`config.mk`:
```
export PLATFORM = ihp-sg13g2
export DESIGN_NAME = unified_mem_arbiter
export DESIGN_NICKNAME = d
export VERILOG_FILES = /design/src/rtl/riscv_mem_pkg.sv /design/src/rtl/uma_rdata_hold.sv /design/src/rtl/unified_mem_arbiter.sv
export SDC_FILE = /design/constraint.sdc
export NUM_CORES = 1
export LEC_CHECK = 0
export ABC_CLOCK_PERIOD_IN_PS = 800
export BUFFER_PORTS_ARGS = -buffer_cell sg13g2_buf_2
export CORE_UTILIZATION = 38
export CTS_CLUSTER_DIAMETER = 60
export DETAILED_ROUTE_END_ITERATION = 8
export GPL_ROUTABILITY_DRIVEN = 0
export PLACE_DENSITY = 0.76
export SKIP_CTS_REPAIR_TIMING = 1
export SYNTH_ARGS = -nofsm -noshare
export SYNTH_HDL_FRONTEND = slang
export SYNTH_SLANG_ARGS = --single-unit
```
`constraint.sdc`:
```
create_clock -name CLK -period 0.8 [get_ports CLK]
set_input_delay 0.04 -clock CLK [delete_from_list [all_inputs] [get_ports CLK]]
set_output_delay 0.04 -clock CLK [all_outputs]
set_load 0.02 [all_outputs]
```
`src/rtl/riscv_mem_pkg.sv`:
```
// Shared memory-side definitions for the RISC-V core memory blocks:
// return-owner encoding, idle pin levels for the SP_SRAM, bus widths.
package riscv_mem_pkg;

    localparam int BE_W   = 4;
    localparam int DATA_W = 32;

    // Which requester the read in flight belongs to.
    typedef enum logic [1:0] {
        RET_NONE = 2'd0,
        RET_D    = 2'd1,
        RET_I    = 2'd2
    } ret_owner_e;

    // SRAM control pins are active-low; these are their inactive levels.
    localparam logic MEM_CSN_IDLE = 1'b1;
    localparam logic MEM_WEN_READ = 1'b1;

endpackage

```
`src/rtl/uma_rdata_hold.sv`:
```
// Per-requester read return: RVALID generation, pass-through of the SRAM
// output in the return cycle, and a hold register that keeps the last read
// word stable on RDATA until this requester's next read completes.
module uma_rdata_hold
    import riscv_mem_pkg::*;
(
    input  logic              clk,
    input  logic              rst_n,
    input  logic              is_owner,
    input  logic [DATA_W-1:0] mem_dout,
    output logic              rvalid,
    output logic [DATA_W-1:0] rdata
);

    logic [DATA_W-1:0] hold_d;
    logic [DATA_W-1:0] hold_q;

    // Capture the returning word only when this requester owns the return.
    always_comb begin
        hold_d = hold_q;
        if (is_owner) begin
            hold_d = mem_dout;
        end
    end

    // Hold register, cleared by reset.
    always_ff @(posedge clk or negedge rst_n) begin
        if (!rst_n) begin
            hold_q <= '0;
        end else begin
            hold_q <= hold_d;
        end
    end

    assign rvalid = is_owner;
    assign rdata  = is_owner ? mem_dout : hold_q;

endmodule

```
`src/rtl/unified_mem_arbiter.sv`:
```
// Arbitrates one single-port SRAM (1-cycle synchronous read) between the
// core's fetch port (I) and load/store port (D). One access per cycle,
// D has priority; read data is routed back to the issuing port.
// Optional feature macro: UMA_STARVE_GUARD_EN (starve counter + I override).
module unified_mem_arbiter
    import riscv_mem_pkg::*;
#(
    parameter int AWIDTH       = 12,
    parameter int STARVE_LIMIT = 4
) (
    input  logic              CLK,
    input  logic              RSTn,
    input  logic              D_REQ,
    input  logic              D_WEN,
    input  logic [BE_W-1:0]   D_BE,
    input  logic [31:0]       D_ADDR,
    input  logic [31:0]       D_WDATA,
    output logic              D_GNT,
    output logic              D_RVALID,
    output logic [31:0]       D_RDATA,
    input  logic              I_REQ,
    input  logic [31:0]       I_ADDR,
    output logic              I_GNT,
    output logic              I_RVALID,
    output logic [31:0]       I_RDATA,
    output logic              MEM_CSN,
    output logic              MEM_WEN,
    output logic [BE_W-1:0]   MEM_BE,
    output logic [AWIDTH-1:0] MEM_ADDR,
    output logic [31:0]       MEM_DI,
    input  logic [31:0]       MEM_DOUT
);

    if (STARVE_LIMIT < 1 || STARVE_LIMIT > 15) begin : g_bad_starve_limit
        $error("STARVE_LIMIT must be in 1..15");
    end

    logic       d_win;
    logic       i_win;
    logic       i_force;
    ret_owner_e owner_d;
    ret_owner_e owner_q;

    // Byte offset and bits above the SRAM range are not part of the word address.
    logic unused_addr_bits;
    assign unused_addr_bits = ^{D_ADDR[31:AWIDTH+2], D_ADDR[1:0],
                                I_ADDR[31:AWIDTH+2], I_ADDR[1:0]};

`ifdef UMA_STARVE_GUARD_EN
    localparam logic [3:0] STARVE_MAX = 4'(STARVE_LIMIT);

    logic [3:0] starve_d;
    logic [3:0] starve_q;

    assign i_force = I_REQ && (starve_q == STARVE_MAX);

    // Count D wins while I is waiting; any I grant or idle I clears it.
    always_comb begin
        starve_d = starve_q;
        if (!I_REQ || i_win) begin
            starve_d = '0;
        end else if (d_win && (starve_q != STARVE_MAX)) begin
            starve_d = starve_q + 4'd1;
        end
    end

    // Starve counter register.
    always_ff @(posedge CLK or negedge RSTn) begin
        if (!RSTn) begin
            starve_q <= '0;
        end else begin
            starve_q <= starve_d;
        end
    end
`else
    assign i_force = 1'b0;
`endif

    // Same-cycle arbitration; nothing is granted while reset is held.
    always_comb begin
        d_win = 1'b0;
        i_win = 1'b0;
        if (RSTn) begin
            if (i_force) begin
                i_win = 1'b1;
            end else if (D_REQ) begin
                d_win = 1'b1;
            end else if (I_REQ) begin
                i_win = 1'b1;
            end
        end
    end

    assign D_GNT = d_win;
    assign I_GNT = i_win;

    // Drive the SRAM pins from the winner, or park them idle.
    always_comb begin
        MEM_CSN  = MEM_CSN_IDLE;
        MEM_WEN  = MEM_WEN_READ;
        MEM_BE   = '0;
        MEM_ADDR = '0;
        MEM_DI   = '0;
        if (d_win) begin
            MEM_CSN  = 1'b0;
            MEM_WEN  = D_WEN;
            MEM_BE   = D_BE;
            MEM_ADDR = D_ADDR[AWIDTH+1:2];
            MEM_DI   = D_WDATA;
        end else if (i_win) begin
            MEM_CSN  = 1'b0;
            MEM_ADDR = I_ADDR[AWIDTH+1:2];
        end
    end

    // Return-owner next state: only reads produce a return next cycle.
    always_comb begin
        owner_d = RET_NONE;
        if (d_win && D_WEN) begin
            owner_d = RET_D;
        end else if (i_win) begin
            owner_d = RET_I;
        end
    end

    // Return-owner register; reset drops any return in flight.
    always_ff @(posedge CLK or negedge RSTn) begin
        if (!RSTn) begin
            owner_q <= RET_NONE;
        end else begin
            owner_q <= owner_d;
        end
    end

    uma_rdata_hold u_d_hold (
        .clk      (CLK),
        .rst_n    (RSTn),
        .is_owner (owner_q == RET_D),
        .mem_dout (MEM_DOUT),
        .rvalid   (D_RVALID),
        .rdata    (D_RDATA)
    );

    uma_rdata_hold u_i_hold (
        .clk      (CLK),
        .rst_n    (RSTn),
        .is_owner (owner_q == RET_I),
        .mem_dout (MEM_DOUT),
        .rvalid   (I_RVALID),
        .rdata    (I_RDATA)
    );

endmodule

```
* Yosys cells after proc, flatten, opt, wreduce, memory -nomap -nowiden *
Index checks and enable logic that the tools add are counted.

storage, ports and cells
  output and inout bits = 118
  bits of input ports = 137
  flip-flop bits (word level) = 66
  memories kept = 0
  memory bits (read-only) = 0
  bits in writable memories = 0
  bits in latches = 0
  logic and storage cells = 22

operators by class
  bitwise gates (word level) = 0
  $add $sub $neg = 0
  magnitude comparators = 0
  reduce and logical (&&, ||, !) cells = 1
  equal/unequal tests = 2
  multiply operators = 0
  divide/modulo/power cells = 0
  shifts and indexed selects = 0
  multiplexer cells = 16

operators by type and width
  operator                                             count
  2-to-1 mux 32 bit                                    3
  2-to-1 mux 12 bit                                    2
  2-to-1 mux 1 bit                                     8
  2-to-1 mux 2 bit                                     2
  2-to-1 mux 4 bit                                     1
  equality test 2 x 1 -> 1 bit, second input constant  1
  equality test 2 bit, second input constant           1
  logical AND 1 bit                                    1

* Logic depth before layout (Yosys ltp) *
Gate-level depths: netlist of the first run.

  depth in word-level cells = 5
  mapped depth = 5

* Cells and area by module *
A second synthesis of the first run with hierarchy kept.

unflattened totals
  cells, all modules = 230
  area total of the unflattened synthesis = 5715.4 µm²

modules (own cells, without submodules)
  module               cells an instance  times used  sequential area each (µm²)  area an instance (µm²)
  uma_rdata_hold       69                 2           1567.6                      2340.6
  unified_mem_arbiter  92                 1           98.0                        1034.2

* Worst setup path before layout of the first run *
OpenSTA, ideal clock, no wires.

  path type = register -> register
  start point = register owner_q[1]
  end point = register u_d_hold.hold_q[10]
  cell stages (with the launch flop) = 5
  path buffers = 2
  data arrival time = 0.633 ns
  clock period less this slack = 0.775 ns
  setup time = 0.142 ns
  slack = 0.025 ns
  path through = dfrbpq_1 > nand2b_2 > buf_8 > buf_16 > mux2_1

between the ends
  cells in the longest elaborated chain, start to end = 2

ends and longest elaborated chain
  item                          line                        text
  from (decl)                   unified_mem_arbiter.sv:42   ret_owner_e owner_q;
  from (signal assigned)        unified_mem_arbiter.sv:131  owner_q <= owner_d;
  equality test 2 x 1 -> 1 bit  unified_mem_arbiter.sv:138  .is_owner (owner_q == RET_D),
  2-to-1 mux 32 bit             n/a
  named net D_RDATA[10]         unified_mem_arbiter.sv:20   output logic [31:0] D_RDATA,
  to (signal assigned)          uma_rdata_hold.sv:31        hold_q <= hold_d;
  to (decl)                     uma_rdata_hold.sv:16        logic [DATA_W-1:0] hold_q;

The timed path passes the listed nets, and every way through them passes these cells.

* Worst setup path after layout of the first run *
  start point = register owner_q[0]
  end point = output port I_RDATA[7]

between the ends
  cells in the longest elaborated chain, start to end = 2

ends and longest elaborated chain
  item                 line                        text
  equality test 2 bit  unified_mem_arbiter.sv:147  .is_owner (owner_q == RET_I),
  2-to-1 mux 32 bit    n/a
  to (decl)            unified_mem_arbiter.sv:25   output logic [31:0] I_RDATA,

No other way between the ends.

==> results.toml, run 1 <==
[sta]
final_max_slew_viol_count = 0
setup_tns_ps = -21720
period_share = 1.439
worst_slew_pin_slew_ps = 217.7
skew_ps = 4.982
period_minus_slack_ps = 1151
hold_violations = 0
maxSlewHeadroom = 0.9132
rsz0062_at_grt = "yes"
setup_viol = 87
fanout_violations = 1
fmax_mhz = 868.7
whs_ps = 42.18
setup_slack_ps = -351.2

[clock_tree]
clk_latency_ps = 330
cts_buffer_depth = 2
htreeDepth = 4
cts_tree = "built"
root_buffer = "buf_4"
clkSlewWorstSetupHoldPaths_ps = 30
clock_sinks = 66
numCtsBuffers = 17

[synth]
synthXorXnorAreaFrac = 0
synth_compound_area_frac = 0.02117
synthSimpleGateAreaFrac = 0.1068
yosys_warnings = 1
muxShareOfSynthArea = 0.2104
syn_nets = 367
avgSynthCellArea_um2 = 24.22
synth_comb_area_leader = "multiplexers"
syn_inst = 230
ys_seq_area_frac = 0.5805
syn_area_um2 = 5570
synth_seq_cells = 66
synth.distinct_cells = 16

[setup_path]
crit_required_ps = 760
endpoint_kind = "output port"
path_cells = "nand2b_2 > buf_8 > buf_16 > mux2_1 > buf_8"
cp_common_cell = "buf_8"
criticalPathCategory = "reg2out"
arrival_ps = 1110
cp_slowest_cell = "dfrbpq_2"
start_kind = "flop"
max_stage_delay_ps = 190
critPathMaxFanout = 8

[flow_run]
maxCapViolations = 0

[floorplan]
core_area_um2 = 14120
pin_count = 255
placementRows = 31
fp.dieH_um = 156.1
n_tap_cell = 0
fp.dieArea_um2 = 24360
die_x_um = 156.1
start_util = 0.3946

[pwr]
seqPwrFrac = 0.503
p_leak_nw = 397.2
p_clk_frac = 0.238
irDropWorstVdd_uv = 20660
switchingPower_mw = 2.328
p_sw_frac = 0.2182
p_int_mw = 8.337
power_frac_comb = 0.259
powerDensity_nw_per_um2 = 1126
p_total_mw = 10.67

[detailed_routing]
route.detailed.wl_per_inst_um = 29.19
drc_errors = 0
drt_wl_total_um = 16520
drt-initial-drc-count = 150
viasPerCell = 4.933
vias = 2792
dr.pass1.iters = 4
ant_nets = 0

[cells_and_area]
diodes = 0
areaGrowthSynthToFinish_pct = 70.07
final_cell_mix = "195 x buf_2, 64 x dfrbpq_1, 58 x buf_8"
finalNetCount = 691
drive_above_1_share = 0.4894
layout_commonest_cell = "buf_2"

[global_routing]
antenna_found_initial = 0
grt_pass1_vias = 2782
grt_use_total = 0.08302
grt_pass1_wl_um = 21750
grt_overflow = 0
grt_max_degree = 17

[place]
io_buffers = 214
post-place-ws_ps = -68.26
place_hpwl_um = 12380

[hold_path]
hold_path_class = "in2reg"

[run_status]
status = "complete, but fails checks"
violations = "max-fanout violations, negative setup slack"
-- final timing paths --
path	start	end	slack [ps]	cells past startpoint
min	MEM_DOUT[17]	u_d_hold.hold_q[17]$_DFF_PN0_	40	3
max reg2reg	owner_q[1]$_DFF_PN0_	u_d_hold.hold_q[23]$_DFF_PN0_	-100	5
min in group asynchronous	RSTn	u_i_hold.hold_q[26]$_DFF_PN0_	60	2
max in group asynchronous	RSTn	u_d_hold.hold_q[28]$_DFF_PN0_	320	5
max	owner_q[0]$_DFF_PN0_	I_RDATA[7]	-350	5
min reg2reg	u_d_hold.hold_q[24]$_DFF_PN0_	u_d_hold.hold_q[24]$_DFF_PN0_	320	1
-- cell usage after synthesis --
library cell | n | area (um^2)
dfrbpq_1 | 66 | 3233
mux2_1 | 58 | 1052
and2_1 | 38 | 344.7
o21ai_1 | 13 | 117.9
nand2_1 | 12 | 87.09
nand3_1 | 12 | 108.9
buf_16 | 6 | 272.2
mux2_2 | 6 | 119.8
buf_8 | 4 | 94.35
buf_1 | 3 | 21.77
inv_1 | 3 | 16.33
buf_2 | 2 | 18.14
buf_4 | 2 | 29.03
nand2b_1 | 2 | 18.14
nand2b_2 | 2 | 29.03
nor2_1 | 1 | 7.258
-- power by group through the flow --
stage,combinational [mW],clock [mW],sequential (mW)
finish,2.76,2.54,5.36
global route,2.93,2.74,5.40
CTS,2.07,2.58,5.35
detailed placement,2.05,0,5.39
global placement,2.01,0,5.37
floorplan,1.12,0,5.34
-- cells by family after synthesis --
group	after synthesis
and+or+nand+nor	67
buffers and inverters	20
DFF	66
AOI/OAI and AO/OA	13
muxes	64
-- state kept, by name, indices dropped and copies added, names as in the netlist --
register and cells:
u_d_hold.hold_q 32, u_i_hold.hold_q 32, owner_q 2
-- area by class of cell --
type	count	area [um^2]
Multi-Input combinational cell	144	1892
Clock buffer	17	391.9
Sequential cell	66	3237
Inverter	3	18.14
Clock inverter	14	76.20
Fill cell	647	4645
Timing Repair Buffer	322	3857
-- layer usage --
layer / track usage / part of all wire / vias up / routed length [um]
Metal1: - / - / 1490 / -
Metal2: 0.2051 / 0.57 / 1272 / 9362
Metal3: 0.1347 / 0.42 / 30 / 6971
Metal4: 0 / 0.011 / 0 / 187
Metal5: 0 / 0 / - / 0
-- worst max-delay path, delay by kind of cell (launching register included) --
family,cells,cell delay [ps]
buf+inv,3,290
flops,1,190
simple gates,1,130
mux,1,170
-- stage by stage --
| step | cells | utilization | cell area [um^2] |
|---|---|---|---|
| 2_1_floorplan | 230 | - | 5570 |
| 3_3_place_gp | 466 | 0.5416 | 7646 |
| 3_5_place_dp | 467 | 0.5421 | 7653 |
| 4_1_cts | 498 | 0.5752 | 8121 |
| 5_1_grt | 566 | 0.6710 | 9473 |
| 6_report | 566 | 0.6710 | 9473 |
Note: power is estimated with default switching activity, not from simulation.
==> inputs of run 2 (changes only) <==
--- a/config.mk
+++ b/config.mk
@@ -11,7 +11,7 @@
 export CTS_CLUSTER_DIAMETER = 60
 export DETAILED_ROUTE_END_ITERATION = 8
 export GPL_ROUTABILITY_DRIVEN = 0
-export PLACE_DENSITY = 0.76
+export PLACE_DENSITY = 0.86
 export SKIP_CTS_REPAIR_TIMING = 1
 export SYNTH_ARGS = -nofsm -noshare
 export SYNTH_HDL_FRONTEND = slang
==> run 2 against run 1 <==
Effect of this change:
- the flow still finishes with violations (max-fanout violations, negative setup slack)
- die area unchanged
- sequential power about the same
- clock power about the same
- via count is 3.2% higher
- maximum frequency fell by 0.20%
- worst setup slack worse by 2.3 ps
- critical path depth stayed put
- worst hold slack got worse by 16 ps
- critical path type unchanged
==> results.toml, run 2 (synthesis gave the netlist of run 1 again) <==
[run_status]
status = "complete, but fails checks"
violations = "max-fanout violations, negative setup slack"

[floorplan]
die_x_um = 156.1
fp.dieArea_um2 = 24360
pin_count = 255
fp.dieH_um = 156.1
n_tap_cell = 0
core_area_um2 = 14120
start_util = 0.3946
placementRows = 31

[cells_and_area]
areaGrowthSynthToFinish_pct = 65.37
layout.cells.non_filler = 556
finalNetCount = 681
regArea_um2 = 3235
layout_commonest_cell = "buf_2"
diodes = 0
largestRegisters = "u_d_hold.hold_q: 32 flops, u_i_hold.hold_q: 32 flops, owner_q: 2 flops"
multi_input_area_um2 = 1900
final_cell_mix = "196 x buf_2, 65 x dfrbpq_1, 54 x buf_8"
drive_above_1_share = 0.4964
final.fill_count = 681

[detailed_routing]
drt_wl_total_um = 17080
metal2_length_um = 9403
vias = 2882
route.detailed.wl_per_inst_um = 30.72
viasPerCell = 5.183
dr.pass1.iters = 4
metal3WireLength_um = 7274
dr_wl_metal4_um = 406
drt-initial-drc-count = 168
ant_nets = 0
drc_errors = 0

[setup_path]
r2r_cells = 5
critPathMaxFanout = 8
start_kind = "flop"
r2r_end = "u_d_hold.hold_q[3]$_DFF_PN0_"
endpoint_kind = "output port"
regToRegSetupSlack_ps = -110
criticalPathCategory = "reg2out"
arrival_ps = 1110
timing.rr.start = "owner_q[1]$_DFF_PN0_"
crit_required_ps = 760

[pwr]
power_frac_comb = 0.256
switchingPower_mw = 2.301
p_clk_frac = 0.237
p_sw_frac = 0.2175
p_int_mw = 8.278
powerDensity_nw_per_um2 = 1149
seqPwrFrac = 0.507
irDropWorstVdd_uv = 14040
p_total_mw = 10.58
p_leak_nw = 399.0

[global_routing]
metal3_usage = 0.1377
grt_pass1_vias = 2948
grt_max_degree = 17
grt_busiest_layer = "Metal2"
grt_overflow = 0
antenna_found_initial = 0
grt_pass1_wl_um = 22420
use_metal2 = 0.2070
metal4_usage = 0
grt_use_total = 0.08429

[sta]
setup_slack_ps = -353.4
final_max_slew_viol_count = 0
skew_ps = 2.819
period_minus_slack_ps = 1153
maxSlewHeadroom = 0.9169
worst_slew_pin_slew_ps = 208.5
period_share = 1.442
setup_viol = 92
hold_violations = 0
fanout_violations = 1
fmax_mhz = 867.0
rsz0062_at_grt = "yes"

[clock_tree]
cts_tree = "built"
clkSlewWorstSetupHoldPaths_ps = 30
clock_sinks = 66
numCtsBuffers = 17
root_buffer = "buf_4"
clk_latency_ps = 320
htreeDepth = 4
cts_buffer_depth = 2

[hold_path]
holdPathEnd = "u_d_hold.hold_q[30]$_DFF_PN0_"
hold_depth = 3
min_from = "MEM_DOUT[30]"
hold_path_class = "in2reg"

[flow_run]
maxCapViolations = 0

[place]
place_hpwl_um = 12910
dp.cells = 468
io_buffers = 214
[run 2: cell count changes in the layout (fill, tap and decap cells not counted), sizes merged]
cell	change
dlygate4sd3	-4
buf	-6
[run 2: critical path, cell delays in order, from the launching register on]
cell and delay (ps):
dfrbpq_1 170, nand2b_2 160, buf_8 120, buf_1 70, mux2_1 150, buf_2 110
[run 2: worst max path at each step]
stage | from | endpoint | slack, ps | cells after the start
6_report | owner_q[1]$_DFF_PN0_ | D_RDATA[18] | -350 | 5
5_1_grt | owner_q[1]$_DFF_PN0_ | D_RDATA[18] | -430 | 5
4_1_cts | owner_q[1]$_DFF_PN0_ | D_RDATA[28] | -420 | 5
3_5_place_dp | owner_q[1]$_DFF_PN0_ | D_RDATA[0] | -50 | 5
3_3_place_gp | owner_q[1]$_DFF_PN0_ | D_RDATA[1] | -20 | 5
2_1_floorplan | owner_q[1]$_DFF_PN0_ | u_d_hold.hold_q[10]$_DFF_PN0_ | 30 | 4
[run 2: cell type report]
cell class | count | share of cell area
multi-input cells | 144 | 0.2062
flip-flops and latches | 66 | 0.3512
clock inverters | 14 | 0.008273
clock buffers | 17 | 0.04254
repair buffers | 312 | 0.3900
inverters | 3 | 0.001773
[run 2: metal layers]
metal | up-vias | share of wire
Metal5 | - | 0
Metal4 | 0 | 0.024
Metal3 | 61 | 0.43
Metal2 | 1344 | 0.55
Metal1 | 1477 | -
[run 2: through the flow]
| stage | TNS [ps] | hold WS (ps) | setup slack (ps) | utilization | instance area (um^2) |
|---|---|---|---|---|---|
| floorplan | 0 | 126.5 | 25.49 | - | 5570 |
| CTS | -21660 | -135.1 | -415.5 | 0.5719 | 8074 |
| detailed placement | -345.1 | 203.1 | -45.45 | 0.5387 | 7606 |
| global placement | -86.97 | 202.3 | -20.12 | 0.5387 | 7606 |
| global route | -27550 | 10.38 | -429.2 | 0.6525 | 9212 |
| finish | -21340 | 25.73 | -353.4 | 0.6525 | 9212 |
[run 2: power groups by stage]
stage	Sequential, mW	Clock, mW	Combinational, mW
after floorplan	5.34	0	1.12
after global placement	5.37	0	2.00
after detailed placement	5.40	0	2.05
after CTS	5.36	2.56	2.07
after global routing	5.41	2.71	2.87
final	5.37	2.51	2.70
==> inputs of run 3 (changes only) <==
--- a/config.mk
+++ b/config.mk
@@ -12,6 +12,7 @@
 export DETAILED_ROUTE_END_ITERATION = 8
 export GPL_ROUTABILITY_DRIVEN = 0
 export PLACE_DENSITY = 0.86
+export RECOVER_POWER = 25
 export SKIP_CTS_REPAIR_TIMING = 1
 export SYNTH_ARGS = -nofsm -noshare
 export SYNTH_HDL_FRONTEND = slang
==> run 3 against run 2 <==
Effect of this change:
- the flow still finishes with violations (max-fanout violations, negative setup slack)
- sequential cell count unchanged
- clock skew about the same
- largest power group unchanged
- count of clock-buffer cells in the layout unchanged
- cell count unchanged
- final area decreased by 0.49%
==> results.toml, run 3 (synthesis gave the netlist of run 1 again) <==
[flow_run]
maxCapViolations = 0

[floorplan]
start_util = 0.3946
n_tap_cell = 0
fp.dieArea_um2 = 24360
fp.dieH_um = 156.1
placementRows = 31
pin_count = 255
die_x_um = 156.1
core_area_um2 = 14120

[detailed_routing]
drc_errors = 0
ant_nets = 0
dr.pass1.iters = 4
drt_wl_total_um = 17110
route.detailed.wl_per_inst_um = 30.77
metal2_length_um = 9528
viasPerCell = 5.180
metal3WireLength_um = 7289
vias = 2880
dr_wl_metal4_um = 289
drt-initial-drc-count = 172

[place]
dp.cells = 468
place_hpwl_um = 12910
placed_area_um2 = 7606
io_buffers = 214

[sta]
period_minus_slack_ps = 1153
hold_violations = 0
setup_viol = 108
final_max_slew_viol_count = 0
rsz0062_at_grt = "yes"
whs_ps = 25.72
setup_tns_ps = -21790
fmax_mhz = 867.0
period_share = 1.442
fanout_violations = 1
worst_slew_pin_slew_ps = 234.5
setup_slack_ps = -353.4
maxSlewHeadroom = 0.9065
skew_ps = 2.819

[clock_tree]
clkSlewWorstSetupHoldPaths_ps = 30
clock_sinks = 66
cts_buffer_depth = 2
numCtsBuffers = 17
cts_tree = "built"
root_buffer = "buf_4"
clk_latency_ps = 320
htreeDepth = 4

[cells_and_area]
drive_above_1_share = 0.4856
diodes = 0
layout.cells.non_filler = 556
layout_commonest_cell = "buf_2"
largestRegisters = "u_d_hold.hold_q: 32 flops, u_i_hold.hold_q: 32 flops, owner_q: 2 flops"
final_cell_mix = "193 x buf_2, 65 x dfrbpq_1, 52 x buf_8"
finalNetCount = 681
stdcell_area_um2 = 9166
areaGrowthSynthToFinish_pct = 64.56

[pwr]
powerDensity_nw_per_um2 = 1153
p_leak_nw = 399.3
p_total_mw = 10.57
irDropWorstVdd_uv = 14010

[global_routing]
grt_max_degree = 17
grt_use_total = 0.08429
grt_pass1_vias = 2948
grt_pass1_wl_um = 22420
grt_overflow = 0
antenna_found_initial = 0

[setup_path]
crit_required_ps = 760
max_stage_delay_ps = 170
path_cells = "nand2b_2 > buf_8 > buf_1 > mux2_1 > buf_2"
start_kind = "flop"
arrival_ps = 1110
criticalPathCategory = "reg2out"
critPathMaxFanout = 8
endpoint_kind = "output port"
cp_slowest_cell = "dfrbpq_1"

[run_status]
status = "complete, but fails checks"
violations = "max-fanout violations, negative setup slack"

[hold_path]
hold_path_class = "in2reg"
-- run 3: worst paths after layout --
| check | to | slack, ps | depth (start not counted) | start |
|---|---|---|---|---|
| max in group asynchronous | u_i_hold.hold_q[18]$_DFF_PN0_ | 50 | 5 | RSTn |
| worst max register to register | u_d_hold.hold_q[3]$_DFF_PN0_ | -110 | 5 | owner_q[1]$_DFF_PN0_ |
| worst max-delay path | D_RDATA[18] | -350 | 5 | owner_q[1]$_DFF_PN0_ |
| worst min register to register | u_i_hold.hold_q[2]$_DFF_PN0_ | 320 | 1 | u_i_hold.hold_q[2]$_DFF_PN0_ |
| min in group asynchronous | owner_q[0]$_DFF_PN0_ | 190 | 2 | RSTn |
| worst min-delay path | u_d_hold.hold_q[30]$_DFF_PN0_ | 30 | 3 | MEM_DOUT[30] |
-- run 3: worst max-delay path: cells and delay by family, from the launching register on --
kind | cells | cell delay (ps)
flip-flops | 1 | 170
AND/OR/NAND/NOR | 1 | 160
multiplexers | 1 | 150
buffers and inverters | 3 | 300
-- run 3: routing by layer --
metal / vias up / part of all wire / global-route usage
Metal4: 0 / 0.017 / 0
Metal3: 53 / 0.43 / 0.1377
Metal5: - / 0 / 0
Metal2: 1351 / 0.56 / 0.2070
Metal1: 1476 / - / -
-- run 3: cell type report --
cell class,count,area (um^2)
fillers,689,4952
repair buffers,312,3547
flip-flops and latches,66,3235
multi-input cells,144,1900
clock buffers,17,391.9
clock inverters,14,76.20
inverters,3,16.33
-- run 3: stage by stage --
stage,setup slack [ps],utilization
after floorplan,25.49,-
after global placement,-20.12,0.5387
after detailed placement,-45.45,0.5387
after CTS,-415.5,0.5719
after global routing,-429.2,0.6493
final,-353.4,0.6493
-- run 3: report_power, final --
part	internal [mW]	total (mW)	switching, mW
registers	5.24	5.37	0.131
logic	1.48	2.69	1.22
clock network	1.55	2.51	0.952
total	8.27	10.6	2.30
